## src/rtl/bus_pkg.sv

```systemverilog
// rtl/bus_pkg.sv - shared types and constants for the arbiter/master/slave bus
// Contents: master port state encoding, bus_mode values, default slave select width,
// and a small integer max helper used for parameter sizing.
package bus_pkg;

  typedef enum logic [2:0] {
    ST_IDLE  = 3'd0,
    ST_REQ   = 3'd1,
    ST_ADDR  = 3'd2,
    ST_WDATA = 3'd3,
    ST_RWAIT = 3'd4,
    ST_RDATA = 3'd5,
    ST_DONE  = 3'd6
  } bus_state_t;

  localparam logic MODE_READ  = 1'b0;
  localparam logic MODE_WRITE = 1'b1;

  localparam int SEL_WIDTH_DEF = 2;

  function automatic int max_int(input int a, input int b);
    return (a > b) ? a : b;
  endfunction

endpackage

```

## src/rtl/serial_shifter.sv

```systemverilog
// rtl/serial_shifter.sv - parallel-load PISO/SIPO with bit index and last-bit flag
// Ports:
//   clk, rst     clock, synchronous active-high reset
//   load         load load_data, set final index to load_last, restart index at 0
//   load_data    parallel word (PISO source, or cleared word before SIPO capture)
//   load_last    index of the final bit of this word
//   shift        advance the bit index (one bit accepted or received)
//   capture      with shift: write sin into the current bit position
//   sin          serial input bit
//   sout         bit at the current index (LSB first)
//   rdata        low RD_W bits of the word (received data)
//   last         current index is the final bit
module serial_shifter #(
  parameter int WIDTH = 12,
  parameter int IDX_W = 4,
  parameter int RD_W  = 8
) (
  input  logic             clk,
  input  logic             rst,
  input  logic             load,
  input  logic [WIDTH-1:0] load_data,
  input  logic [IDX_W-1:0] load_last,
  input  logic             shift,
  input  logic             capture,
  input  logic             sin,
  output logic             sout,
  output logic [RD_W-1:0]  rdata,
  output logic             last
);

  logic [WIDTH-1:0] data_q;
  logic [IDX_W-1:0] idx_q;
  logic [IDX_W-1:0] last_q;

  // Bits are addressed in place rather than physically shifted so the same
  // register serves both as transmit source and receive destination.
  always_ff @(posedge clk) begin
    if (rst) begin
      data_q <= '0;
      idx_q  <= '0;
      last_q <= '0;
    end else if (load) begin
      data_q <= load_data;
      idx_q  <= '0;
      last_q <= load_last;
    end else if (shift) begin
      if (capture) begin
        data_q[idx_q] <= sin;
      end
      idx_q <= idx_q + 1'b1;
    end
  end

  assign sout  = data_q[idx_q];
  assign rdata = data_q[RD_W-1:0];
  assign last  = (idx_q == last_q);

endmodule

```

## src/rtl/bus_master_port.sv

```systemverilog
// rtl/bus_master_port.sv - initiator end of the arbiter request/grant bus
// Ports:
//   clk, rst                         clock, synchronous active-high reset
//   cmd_valid/cmd_ready              local command handshake (ready only in IDLE)
//   cmd_write/slave/addr/wdata       command fields, latched on accept
//   rsp_valid/rsp_rdata/rsp_error    one-cycle response; rdata held between responses
//   m_request/m_slave_sel/m_grant    arbiter request, registered slave select, grant
//   trans_done                       one-cycle end-of-transaction pulse to the arbiter
//   bus_valid/bus_mode/bus_dout      serial address/write data out, LSB first
//   bus_ready                        slave accepts bus_dout this cycle
//   bus_rvalid/bus_din               serial read data in, LSB first
module bus_master_port
  import bus_pkg::*;
#(
  parameter int ADDR_WIDTH = 12,
  parameter int DATA_WIDTH = 8,
  parameter int SEL_WIDTH  = SEL_WIDTH_DEF,
  parameter int TIMEOUT    = 255
) (
  input  logic                  clk,
  input  logic                  rst,
  input  logic                  cmd_valid,
  output logic                  cmd_ready,
  input  logic                  cmd_write,
  input  logic [SEL_WIDTH-1:0]  cmd_slave,
  input  logic [ADDR_WIDTH-1:0] cmd_addr,
  input  logic [DATA_WIDTH-1:0] cmd_wdata,
  output logic                  rsp_valid,
  output logic [DATA_WIDTH-1:0] rsp_rdata,
  output logic                  rsp_error,
  output logic                  m_request,
  output logic [SEL_WIDTH-1:0]  m_slave_sel,
  input  logic                  m_grant,
  output logic                  trans_done,
  output logic                  bus_valid,
  output logic                  bus_mode,
  output logic                  bus_dout,
  input  logic                  bus_ready,
  input  logic                  bus_rvalid,
  input  logic                  bus_din
);

  localparam int MAXW    = max_int(ADDR_WIDTH, DATA_WIDTH);
  localparam int IDX_W   = (MAXW > 1) ? $clog2(MAXW) : 1;
  localparam int STALL_W = (TIMEOUT > 1) ? $clog2(TIMEOUT + 1) : 1;

  bus_state_t state_q, state_d;

  logic                  write_q;
  logic [SEL_WIDTH-1:0]  slave_q;
  logic [ADDR_WIDTH-1:0] addr_q;
  logic [DATA_WIDTH-1:0] wdata_q;
  logic                  err_q;
  logic [DATA_WIDTH-1:0] rdata_q;
  logic [STALL_W-1:0]    stall_q, stall_d;

  logic accept, in_tx, in_rd, stall, timeout_hit, err_set;

  logic                  sh_load, sh_shift, sh_capture, sh_sout, sh_last;
  logic [MAXW-1:0]       sh_load_data;
  logic [IDX_W-1:0]      sh_load_last;
  logic [DATA_WIDTH-1:0] sh_rdata;
  logic [DATA_WIDTH-1:0] rsp_now;

  assign accept = cmd_valid && (state_q == ST_IDLE);
  assign in_tx  = (state_q == ST_ADDR)  || (state_q == ST_WDATA);
  assign in_rd  = (state_q == ST_RWAIT) || (state_q == ST_RDATA);

  // A stall is a bus cycle where the slave made no progress in the current direction.
  assign stall       = (in_tx && !bus_ready) || (in_rd && !bus_rvalid);
  assign timeout_hit = (TIMEOUT != 0) && stall && (stall_q == STALL_W'(TIMEOUT - 1));

  assign sh_shift   = (in_tx && bus_ready) || (in_rd && bus_rvalid);
  assign sh_capture = in_rd;

  serial_shifter #(
    .WIDTH (MAXW),
    .IDX_W (IDX_W),
    .RD_W  (DATA_WIDTH)
  ) u_shifter (
    .clk       (clk),
    .rst       (rst),
    .load      (sh_load),
    .load_data (sh_load_data),
    .load_last (sh_load_last),
    .shift     (sh_shift),
    .capture   (sh_capture),
    .sin       (bus_din),
    .sout      (sh_sout),
    .rdata     (sh_rdata),
    .last      (sh_last)
  );

  always_comb begin
    state_d      = state_q;
    err_set      = 1'b0;
    sh_load      = 1'b0;
    sh_load_data = '0;
    sh_load_last = '0;
    case (state_q)
      ST_IDLE: begin
        if (accept) state_d = ST_REQ;
      end
      ST_REQ: begin
        if (m_grant) begin
          state_d      = ST_ADDR;
          sh_load      = 1'b1;
          sh_load_data = MAXW'(addr_q);
          sh_load_last = IDX_W'(ADDR_WIDTH - 1);
        end
      end
      ST_ADDR, ST_WDATA, ST_RWAIT, ST_RDATA: begin
        // Grant loss and timeout share one abort path, so both together still
        // produce a single DONE.
        if (!m_grant || timeout_hit) begin
          state_d = ST_DONE;
          err_set = 1'b1;
        end else begin
          case (state_q)
            ST_ADDR: begin
              if (bus_ready && sh_last) begin
                sh_load      = 1'b1;
                sh_load_last = IDX_W'(DATA_WIDTH - 1);
                if (write_q == MODE_WRITE) begin
                  state_d      = ST_WDATA;
                  sh_load_data = MAXW'(wdata_q);
                end else begin
                  state_d = ST_RWAIT;
                end
              end
            end
            ST_WDATA: begin
              if (bus_ready && sh_last) state_d = ST_DONE;
            end
            ST_RWAIT: begin
              // The index keeps counting into RDATA: bit 0 is captured here.
              if (bus_rvalid) state_d = sh_last ? ST_DONE : ST_RDATA;
            end
            default: begin
              if (bus_rvalid && sh_last) state_d = ST_DONE;
            end
          endcase
        end
      end
      ST_DONE: begin
        state_d = ST_IDLE;
      end
      default: begin
        state_d = ST_IDLE;
      end
    endcase

    stall_d = ((state_d != state_q) || !stall) ? '0 : stall_q + 1'b1;
  end

  always_ff @(posedge clk) begin
    if (rst) begin
      state_q <= ST_IDLE;
      write_q <= MODE_READ;
      slave_q <= '0;
      addr_q  <= '0;
      wdata_q <= '0;
      err_q   <= 1'b0;
      rdata_q <= '0;
      stall_q <= '0;
    end else begin
      state_q <= state_d;
      stall_q <= stall_d;
      if (accept) begin
        write_q <= cmd_write;
        slave_q <= cmd_slave;
        addr_q  <= cmd_addr;
        wdata_q <= cmd_wdata;
        err_q   <= 1'b0;
      end
      if (err_set) err_q <= 1'b1;
      if (state_q == ST_DONE) rdata_q <= rsp_now;
    end
  end

  // Response data is presented combinationally during DONE (the shifter still
  // holds the received word) and then held in rdata_q until the next response.
  assign rsp_now = (err_q || (write_q == MODE_WRITE)) ? '0 : sh_rdata;

  assign cmd_ready   = (state_q == ST_IDLE);
  assign m_request   = (state_q == ST_REQ) || in_tx || in_rd;
  assign m_slave_sel = slave_q;
  assign bus_valid   = in_tx;
  assign bus_mode    = in_tx && write_q;
  assign bus_dout    = in_tx && sh_sout;
  assign trans_done  = (state_q == ST_DONE);
  assign rsp_valid   = (state_q == ST_DONE);
  assign rsp_error   = (state_q == ST_DONE) && err_q;
  assign rsp_rdata   = (state_q == ST_DONE) ? rsp_now : rdata_q;

endmodule

```

## config.mk

```make
export PLATFORM = ihp-sg13g2
export DESIGN_NAME = bus_master_port
export DESIGN_NICKNAME = d
export VERILOG_FILES = /design/src/rtl/bus_pkg.sv /design/src/rtl/serial_shifter.sv /design/src/rtl/bus_master_port.sv
export SDC_FILE = /design/constraint.sdc
export NUM_CORES = 1
export LEC_CHECK = 0
export BUFFER_PORTS_ARGS = -buffer_cell sg13g2_buf_2
export CAP_MARGIN = 0
export CORE_MARGIN = 20
export CORE_UTILIZATION = 52
export DETAILED_ROUTE_END_ITERATION = 7
export GPL_TIMING_DRIVEN = 0
export PLACE_DENSITY = 0.82
export SYNTH_ARGS = -nofsm -noshare
export SYNTH_HDL_FRONTEND = slang
export SYNTH_SLANG_ARGS = --single-unit
```

## constraint.sdc

```tcl
create_clock -name clk -period 1.3 [get_ports clk]
set_input_delay 0.26 -clock clk [delete_from_list [all_inputs] [get_ports clk]]
set_output_delay 0.26 -clock clk [all_outputs]
set_load 0.05 [all_outputs]
```

==> results of run 1 <==
cells in the mapped netlist, types with 2 or more instances:
| library cell | number |
|---|---|
| buf_8 | 2 |
| nor4_1 | 2 |
| mux2_1 | 4 |
| dfrbpq_1 | 62 |
| or2_1 | 4 |
| a21o_1 | 8 |
| nand2_1 | 66 |
| buf_4 | 5 |
| inv_1 | 17 |
| and3_1 | 2 |
| mux4_1 | 3 |
| a22oi_1 | 10 |
| buf_2 | 2 |
| o21ai_1 | 13 |
| nor2_1 | 14 |
| a221oi_1 | 11 |
| nor3_1 | 20 |
| and2_1 | 9 |
| a21oi_1 | 45 |
| buf_1 | 20 |
| nand4_1 | 4 |
| xor2_1 | 7 |
| xnor2_1 | 5 |
| nand3_1 | 18 |
| nor2b_1 | 14 |
how the worst max path moves through the flow:
stage | start | endpoint | slack (ns) | depth (start not counted)
2_1_floorplan | state_q[1]$_SDFF_PP0_ | u_shifter.data_q[4]$_SDFFE_PP0P_ | -0.17 | 10
3_3_place_gp | u_shifter.idx_q[1]$_SDFFE_PP0P_ | u_shifter.data_q[0]$_SDFFE_PP0P_ | -0.19 | 10
3_5_place_dp | state_q[1]$_SDFF_PP0_ | u_shifter.data_q[2]$_SDFFE_PP0P_ | -0.62 | 13
4_1_cts | u_shifter.idx_q[0]$_SDFFE_PP0P_ | bus_dout | -0.26 | 7
5_1_grt | state_q[2]$_SDFF_PP0_ | u_shifter.data_q[4]$_SDFFE_PP0P_ | -0.46 | 6
6_report | state_q[2]$_SDFF_PP0_ | u_shifter.data_q[4]$_SDFFE_PP0P_ | -0.45 | 6
stage by stage:
| step | setup TNS (ns) | instances |
|---|---|---|
| after detailed placement | -16.19 | 501 |
| after floorplan | -1.909 | 433 |
| after CTS | -4.425 | 583 |
| after global placement | -1.974 | 480 |
| final | -10.93 | 608 |
| after global routing | -14.15 | 608 |
metal layers:
layer	GRT usage, %	share of wire (%)
Metal2	26.45	49
Metal3	12.79	36
Metal4	2.354	14
Metal5	0	0.25
final cells by class:
type / count / area, sq um
multi-input cells: 263 / 2901
fillers: 291 / 1246
clock inverters: 2 / 10.89
tie cells: 62 / 450.0
clock buffers: 30 / 486.3
plain buffers: 21 / 344.7
inverters: 17 / 97.98
repair buffers: 151 / 2342
flip-flops and latches: 62 / 3045
cell families after synthesis:
| logic type | count (synthesis) | share of synthesized area [%] |
|---|---|---|
| other cells | 1 | 0.1211 |
| xor+xnor | 12 | 2.906 |
| compound gates | 87 | 14.95 |
| mux | 7 | 3.118 |
| buf+inv | 46 | 6.266 |
| simple gates | 157 | 21.97 |
| flops | 62 | 50.67 |
sequential cells by signal, indices dropped and copies added, names as in the netlist:
| signal | count |
|---|---|
| m_slave_sel | 2 |
| rdata_q | 8 |
| wdata_q | 8 |
| state_q | 3 |
| u_shifter.last_q | 3 |
| stall_q | 8 |
| u_shifter.data_q | 12 |
| u_shifter.idx_q | 4 |
| err_q | 1 |
| addr_q | 12 |
| write_q | 1 |
what timing repair did:
action | 4_1_cts | 5_1_grt
pin swaps | 43 | 31
resized for setup | 121 | 102
hold endpoints to repair | 0 | 0
endpoints found under the setup margin | 71 | 66
setup buffers | 66 | 56
hold buffers | 0 | 0
worst reg2reg max path: stages, from the launching register on:
cell	delay, ns
dfrbpq_2	0.23
nor2b_1	0.23
nand2_1	0.18
nor3_1	0.41
nor2b_1	0.30
a21o_1	0.18
a221oi_1	0.09
power by group through the flow:
stage	logic (mW)	registers [mW]	clock network [mW]
after floorplan	0.343	2.79	0
after global placement	0.463	2.79	0
after detailed placement	0.501	2.80	0
after CTS	0.703	2.77	1.64
after global routing	1.03	2.79	1.76
final	0.989	2.79	1.69
==> flow_summary.ini, run 1 <==
[status]
status = finished, violations left
violations = fanout limit, setup timing

[worst_setup_path]
ff2ff_path_depth = 6
critPathKind = register to register
rr_endpoint = u_shifter.data_q[4]$_SDFFE_PP0P_
worstPathBufferInverterCount = 0
r2r_slack_ns = -0.45
cp.arrival_ns = 1.95
max_stage_delay_ns = 0.41
worstPathRequired_ns = 1.50
cp-start-kind = register
regToRegStartpoint = state_q[2]$_SDFF_PP0_
path_delay_family = simple AND/OR/NAND/NOR gates
critPathSlowestCell = nor3_1
crit_fanout = 5
cp-end-kind = register
critical_path.most_common_cell = nor2b_1
crit_chain = nor2b_1 > nand2_1 > nor3_1 > nor2b_1 > a21o_1 > a221oi_1

[floorplanning]
nWellTaps = 0
start_util_pct = 54.87
core_sq_mm = 0.01092
rows = 27
die-area_sq_mm = 0.02172
chipHeight_um = 147.4
io_pins = 48
dieWidth_um = 147.4

[min_path]
hp-start = cmd_wdata[6]
worst_hold_path_type = primary input to register
whs_endpoint = wdata_q[6]$_SDFFE_PP0P_
hold_depth = 3

[clock_tree]
cts.clk_slew.worst_paths_ns = 0.04
clockBufferDepth = 2
cts_tree = done
htree_levels = 4
clockRootBuffer = buf_4
numCtsBuffers = 17
cts_sinks = 62
clock_latency_ns = 0.34

[timing]
rsz0062_at_grt = true
tightest_slew_ns = 0.4659
clock_skew_ns = 0.01235
drv_slew = 0
setup_viol = 59
hold_violations = 0
timing.hold.ws_ns = 0.08671
fanout_violations = 1
period_share_pct = 134.6
setup_ws_ns = -0.4502
slew-limit-headroom_pct = 81.42
max_freq_ghz = 0.5713
min_period_ns = 1.750

[place]
place.gp.congestion = 0.5420
hpwlAfterDp_mm = 9.249
post-place-ws_ns = -0.6195
portBuffers = 47
dpl-instance-area_sq_mm = 0.007082

[finish]
syn2layout_area_growth_pct = 61.44
final_cell_mix = buf_1, tiehi, dfrbpq_1
nets = 625
stdcell_area_sq_mm = 0.009678
finish.utilization_pct = 88.59
drive_gt1_share_pct = 33.06
final_common_cell = buf_1
antennaDiodeCount = 0

[pwr]
ir_drop_mv = 5.534
power_density_mw_per_mm2 = 564.7
pwr-share-comb_pct = 18.1
clockPowerShare_pct = 30.9
leakagePower_nw = 193.5
intPower_mw = 4.275
power.total_mw = 5.466
power_frac_seq_pct = 51.0
p_sw_share_pct = 21.79
p_sw_mw = 1.191

[logic_synthesis]
ys_seq_elements = 62
yosys.area.top_type = dfrbpq_1
netlist.area_leader.share_pct = 50.67
syn_area_sq_mm = 0.005995
ys_types = 30
syn_inst = 372
ys_top_cells_by_area = dfrbpq_1, nand2_1, a21oi_1
synth.avg_cell_area_sq_um = 16.11
seq_area_frac_synth_pct = 50.67
yosys_warnings = 1
synthFlopType = dfrbpq_1

[global_route]
grt_pass1_vias = 3527
globalRoute.totalOverflow = 0
antenna_found_initial = 0
grt_start_max_net_pins = 17
track_usage_pct = 9.887
grt_pass1_wl_mm = 23.82

[routing]
drc = 0
wl_metal2_mm = 9.454
first_iter_violations = 495
wl_per_cell_um = 31.79
wl_metal3_mm = 7.045
routed_via_density = 6.637
firstDrtPassIters = 5
drt-total-wl_mm = 19.33
vias = 4035
wl_metal4_mm = 2.778
drt.antenna.violating_nets = 0

[job]
maxCapViolCount = 0
Note: power is estimated with default switching activity, not from simulation.
==> inputs of run 2 (changes only) <==
==> constraint.sdc (replaced) <==
create_clock -name clk -period 1.3 [get_ports clk]
set_input_delay 0.26 -clock clk [delete_from_list [all_inputs] [get_ports clk]]
set_output_delay 0.26 -clock clk [all_outputs]
set_load 0.1 [all_outputs]
==> run 2 against run 1 <==
  * The run still ends with fanout limit, setup timing unresolved
  * Routed wire length fell by 20%
  * Worst hold slack improved by 0.014 ns
  * Die area did not move
==> flow_summary.ini, run 2 (synthesized netlist as in run 1, its figures left out) <==
[worst_setup_path]
max_stage_delay_ns = 0.21
worstPathRequired_ns = 1.49
r2r_slack_ns = -0.35
cp.arrival_ns = 1.84
critPathLaunch = u_shifter.idx_q[0]$_SDFFE_PP0P_
regToRegStartpoint = u_shifter.idx_q[0]$_SDFFE_PP0P_
critPathSlowestCell = dfrbpq_2
cp-start-kind = register
critPathKind = register to register
ff2ff_path_depth = 11
cp-end-kind = register
crit_chain = buf_8 > or3_1 > a221oi_1 > buf_2 > nand3_1 > buf_1 > o21ai_1 > buf_4 > buf_8 > a21o_1 > a221oi_1
rr_endpoint = u_shifter.data_q[2]$_SDFFE_PP0P_
crit_fanout = 2

[floorplanning]
start_util_pct = 54.87
io_pins = 48
rows = 27
core_sq_mm = 0.01092
die-area_sq_mm = 0.02172
dieWidth_um = 147.4
chipHeight_um = 147.4
nWellTaps = 0

[global_route]
globalRoute.totalOverflow = 0
track_usage_pct = 9.785
grt_pass1_vias = 3495
antenna_found_initial = 0
grt_start_max_net_pins = 17
grt_pass1_wl_mm = 23.41

[timing]
max_freq_ghz = 0.6058
fin_setup_tns_ns = -7.993
drv_slew = 0
setup_viol = 44
clock_skew_ns = 0.006083
setup_ws_ns = -0.3507
slew-limit-headroom_pct = 83.98
fanout_violations = 1
tightest_slew_ns = 0.4016
period_share_pct = 127.0
rsz0062_at_grt = true
hold_violations = 0
min_period_ns = 1.651

[routing]
first_iter_violations = 377
wl_metal4_mm = 1.405
drt-total-wl_mm = 15.53
drt.antenna.violating_nets = 0
wl_per_cell_um = 26.73
top_layer = Metal5
vias = 3524
routed_via_density = 6.065
wl_metal2_mm = 8.137
drc = 0
firstDrtPassIters = 5
wl_metal3_mm = 5.958

[pwr]
leakagePower_nw = 204.1
ir_drop_mv = 7.265
power_density_mw_per_mm2 = 575.1

[job]
maxCapViolCount = 0

[place]
place.gp.congestion = 0.5230
hpwlAfterDp_mm = 9.723
portBuffers = 47
dp_cells = 501

[finish]
drive_gt1_share_pct = 30.12
final_common_cell = buf_1
reg.largest.list = addr_q: 12 flops, u_shifter.data_q: 12 flops
syn2layout_area_growth_pct = 53.57
fillers = 360
antennaDiodeCount = 0
nets = 598
final_cell_count_no_fill = 581
final_cell_mix = buf_1, tiehi, dfrbpq_1
finish.utilization_pct = 84.27

[clock_tree]
clock_latency_ns = 0.33
htree_levels = 4
cts_sinks = 62
cts_tree = done
cts_hold_buf = 0
numCtsBuffers = 17
clockBufferDepth = 2
cts.clk_slew.worst_paths_ns = 0.03
clockRootBuffer = buf_4

[status]
violations = fanout limit, setup timing
status = finished, violations left

[min_path]
whs_endpoint = wdata_q[4]$_SDFFE_PP0P_
hp-start = cmd_wdata[4]
worst_hold_path_type = primary input to register
hold_depth = 3
-- run 2: cell types whose count changed in the layout (fill, tap and decap cells not counted), sizes merged --
cell and change:
buf -27
-- run 2: worst max-delay path, delay by kind of cell, from the launching register on --
| family | cells | cell delay [ns] |
|---|---|---|
| AND/OR/NAND/NOR | 2 | 0.25 |
| flip-flops | 1 | 0.21 |
| AO/OA/AOI/OAI | 4 | 0.48 |
| buffers and inverters | 5 | 0.56 |
-- run 2: layer usage --
| layer | GRT usage (%) | up-vias |
|---|---|---|
| Metal1 | - | 1684 |
| Metal3 | 13.70 | 217 |
| Metal2 | 26.54 | 1619 |
| Metal4 | 0.5992 | 4 |
| Metal5 | 0 | - |
-- run 2: metrics by stage --
stage | hold WS [ns] | setup slack, ns | area (sq um) | power [mW]
3_3_place_gp | 0.2847 | -0.2473 | 7283 | 3.383
4_1_cts | 0.08211 | -0.2842 | 8972 | 5.189
5_1_grt | 0.06417 | -0.3923 | 9206 | 5.475
2_1_floorplan | 0.2775 | -0.3966 | 6857 | 3.252
6_report | 0.1005 | -0.3507 | 9206 | 5.295
3_5_place_dp | 0.2934 | -0.6544 | 7435 | 3.430
-- run 2: how the worst max path moves through the flow --
stage | endpoint | slack, ns | depth (start not counted)
2_1_floorplan | u_shifter.data_q[3]$_SDFFE_PP0P_ | -0.40 | 7
3_3_place_gp | bus_dout | -0.25 | 7
3_5_place_dp | u_shifter.data_q[1]$_SDFFE_PP0P_ | -0.65 | 13
5_1_grt | u_shifter.data_q[7]$_SDFFE_PP0P_ | -0.39 | 13
6_report | u_shifter.data_q[2]$_SDFFE_PP0P_ | -0.35 | 11
4_1_cts | bus_dout | -0.28 | 7
-- run 2: timing repair --
| action | in CTS | in global routing |
|---|---|---|
| gates cloned | 0 | 0 |
| pin swaps | 25 | 28 |
| setup buffers | 50 | 24 |
| hold endpoints to repair | 0 | 0 |
| gates resized for setup | 101 | 41 |
| endpoints found under the setup margin | 65 | 66 |
-- run 2: cell type report --
type	instances	area, sq um	share of cell area [%]
multi-input combinational	263	2836	30.80
sequential	62	3050	33.13
buffer	23	415.5	4.513
clock buffer	30	486.3	5.282
inverter	17	99.79	1.084
tie	62	450.0	4.888
clock inverter	2	10.89	0.1182
timing repair buffer	122	1858	20.18
-- run 2: where the power goes --
group / internal [mW] / switching [mW] / total [mW]
registers: 2.73 / 0.0559 / 2.78
logic: 0.431 / 0.463 / 0.894
clock network: 1.04 / 0.576 / 1.62
total: 4.20 / 1.09 / 5.29
==> inputs of run 3 (changes only) <==
--- a/config.mk
+++ b/config.mk
@@ -5,6 +5,7 @@
 export SDC_FILE = /design/constraint.sdc
 export NUM_CORES = 1
 export LEC_CHECK = 0
+export ABC_AREA = 1
 export BUFFER_PORTS_ARGS = -buffer_cell sg13g2_buf_2
 export CAP_MARGIN = 0
 export CORE_MARGIN = 20
==> run 3 against run 2 <==
  * Design area rose by 4.3%
  * Largest power group unchanged
  * Register-to-register slack improved by 0.08 ns
  * Sequential power up 3%
  * The run still ends with fanout limit, setup timing unresolved
  * Critical path depth decreased by 3
==> flow_summary.ini, run 3 <==
[timing]
drv_slew = 0
setup_ws_ns = -0.2971
setup_viol = 46
max_freq_ghz = 0.6261
slew-limit-headroom_pct = 87.82
clock_skew_ns = 0.005260
rsz0062_at_grt = true
period_share_pct = 122.9
min_period_ns = 1.597
hold_violations = 0
tightest_slew_ns = 0.3054
fin_setup_tns_ns = -7.024
fanout_violations = 1

[pwr]
intPower_mw = 4.324
power_density_mw_per_mm2 = 585.1
p_sw_share_pct = 23.01
pwr-share-comb_pct = 19.5
ir_drop_mv = 5.561
leakagePower_nw = 217.9
power.total_mw = 5.617
power_frac_seq_pct = 51.0
clockPowerShare_pct = 29.4
p_sw_mw = 1.292

[floorplanning]
rows = 28
die-area_sq_mm = 0.02211
core_sq_mm = 0.01148
dieWidth_um = 148.7
io_pins = 48
start_util_pct = 53.49
chipHeight_um = 148.7
nWellTaps = 0

[global_route]
track_usage_pct = 9.771
grt_start_max_net_pins = 17
antenna_found_initial = 0
grt_pass1_vias = 3659
grt_pass1_wl_mm = 23.97
globalRoute.totalOverflow = 0

[logic_synthesis]
syn_inst = 424
synth.avg_cell_area_sq_um = 14.49
ys_top_cells_by_area = dfrbpq_1, a21oi_1, nand2_1
ys_types = 27
yosys_warnings = 1
netlist.area_leader.share_pct = 49.46
synthFlopType = dfrbpq_1
yosysMostFrequentCell = nand2_1
seq_area_frac_synth_pct = 49.46
syn_area_sq_mm = 0.006142
ys_seq_elements = 62
yosys.area.top_type = dfrbpq_1
synthTopCellsByCount = nand2_1, dfrbpq_1, a21oi_1, inv_1, nor2_1

[place]
hpwlAfterDp_mm = 9.607
portBuffers = 46
dpl-instance-area_sq_mm = 0.007434
post-place-ws_ns = -0.5109
place.gp.congestion = 0.4994

[routing]
drt-total-wl_mm = 18.58
drc = 0
wl_per_cell_um = 28.19
first_iter_violations = 554
vias = 4037
routed_via_density = 6.126
drt.antenna.violating_nets = 0
firstDrtPassIters = 4

[finish]
antennaDiodeCount = 0
stdcell_area_sq_mm = 0.009600
final_common_cell = buf_1
drive_gt1_share_pct = 33.84
syn2layout_area_growth_pct = 56.31
nets = 676
reg.largest.list = addr_q: 12 flops, u_shifter.data_q: 12 flops
final_cell_mix = buf_1, tiehi, dfrbpq_1
finish.utilization_pct = 83.61

[worst_setup_path]
cp-start-kind = register
critPathLaunch = u_shifter.idx_q[1]$_SDFFE_PP0P_
crit_chain = buf_16 > nor2_2 > buf_2 > a22oi_1 > nand2_1 > a22oi_1 > a21oi_2 > buf_8
critPathKind = register to primary output
crit_fanout = 7
cp.arrival_ns = 1.34
cp-end-kind = primary output
critical_path.most_common_cell = a22oi_1
max_stage_delay_ns = 0.21
critPathSlowestCell = dfrbpq_2
regToRegStartpoint = state_q[2]$_SDFF_PP0_
worstPathRequired_ns = 1.04

[clock_tree]
cts_tree = done
clockRootBuffer = buf_4
cts_sinks = 62
numCtsBuffers = 17
htree_levels = 4
cts_hold_buf = 0
clockBufferDepth = 2
cts.clk_slew.worst_paths_ns = 0.03
clock_latency_ns = 0.34

[status]
violations = fanout limit, setup timing
status = finished, violations left

[min_path]
worst_hold_path_type = primary input to register
hp-start = cmd_addr[2]

[job]
maxCapViolCount = 0
-- run 3: cell type report --
| cell class | instances | area (sq um) |
|---|---|---|
| sequential | 62 | 3050 |
| multi-input combinational | 292 | 3026 |
| inverter | 50 | 312.1 |
| tie | 62 | 450.0 |
| clock inverter | 2 | 10.89 |
| timing repair buffer | 144 | 1936 |
| clock buffer | 30 | 486.3 |
| fill | 367 | 1882 |
| buffer | 17 | 328.4 |
-- run 3: layer usage --
layer	vias to the layer above	routed length (um)	share of wire [%]	track usage, %
Metal1	1848	-	-	-
Metal2	1845	9517	51	27.32
Metal3	336	6517	35	13.42
Metal4	8	2502	13	0.1061
Metal5	-	38	0.20	0
-- run 3: what timing repair did --
| action | 4_1_cts | 5_1_grt |
|---|---|---|
| pin swaps | 16 | 40 |
| endpoints found under the hold margin | 0 | 0 |
| endpoints found under the setup margin | 51 | 61 |
| resized for setup | 104 | 72 |
| setup buffers | 53 | 40 |
-- run 3: power groups by stage --
| stage | registers, mW | clock network, mW | logic (mW) |
|---|---|---|---|
| global placement | 2.88 | 0 | 0.685 |
| detailed placement | 2.88 | 0 | 0.724 |
| global route | 2.87 | 1.76 | 1.16 |
| CTS | 2.85 | 1.64 | 0.870 |
| finish | 2.87 | 1.65 | 1.10 |
| floorplan | 2.88 | 0 | 0.526 |
-- run 3: worst paths after layout --
kind                                           end  slack [ns]  cells after the start
setup / recovery                          bus_dout       -0.30                      8
hold / removal              addr_q[2]$_SDFFE_PP0P_        0.13                      3
setup reg to reg  u_shifter.data_q[5]$_SDFFE_PP0P_       -0.27                     12
hold reg to reg             addr_q[4]$_SDFFE_PP0P_        0.29                      2
-- run 3: kinds of logic after synthesis --
logic type	synth area share [%]
DFF	49.46
other	0.1182
buffers and inverters	7.652
AOI/OAI and AO/OA	16.21
xor gates and xnor gates	2.127
and+or+nand+nor	24.43
-- run 3: metrics by stage --
stage / instances / hold WS (ns)
after CTS: 634 / 0.1208
after global routing: 659 / 0.1109
after floorplan: 485 / 0.2665
final: 659 / 0.1284
after global placement: 531 / 0.2770
after detailed placement: 551 / 0.2821
-- run 3: worst max-delay path: cells and delay by family (launching register included) --
family / cells / cell delay [ns]
buffers and inverters: 3 / 0.30
AO/OA/AOI/OAI: 3 / 0.35
flip-flops: 1 / 0.21
AND/OR/NAND/NOR: 2 / 0.14
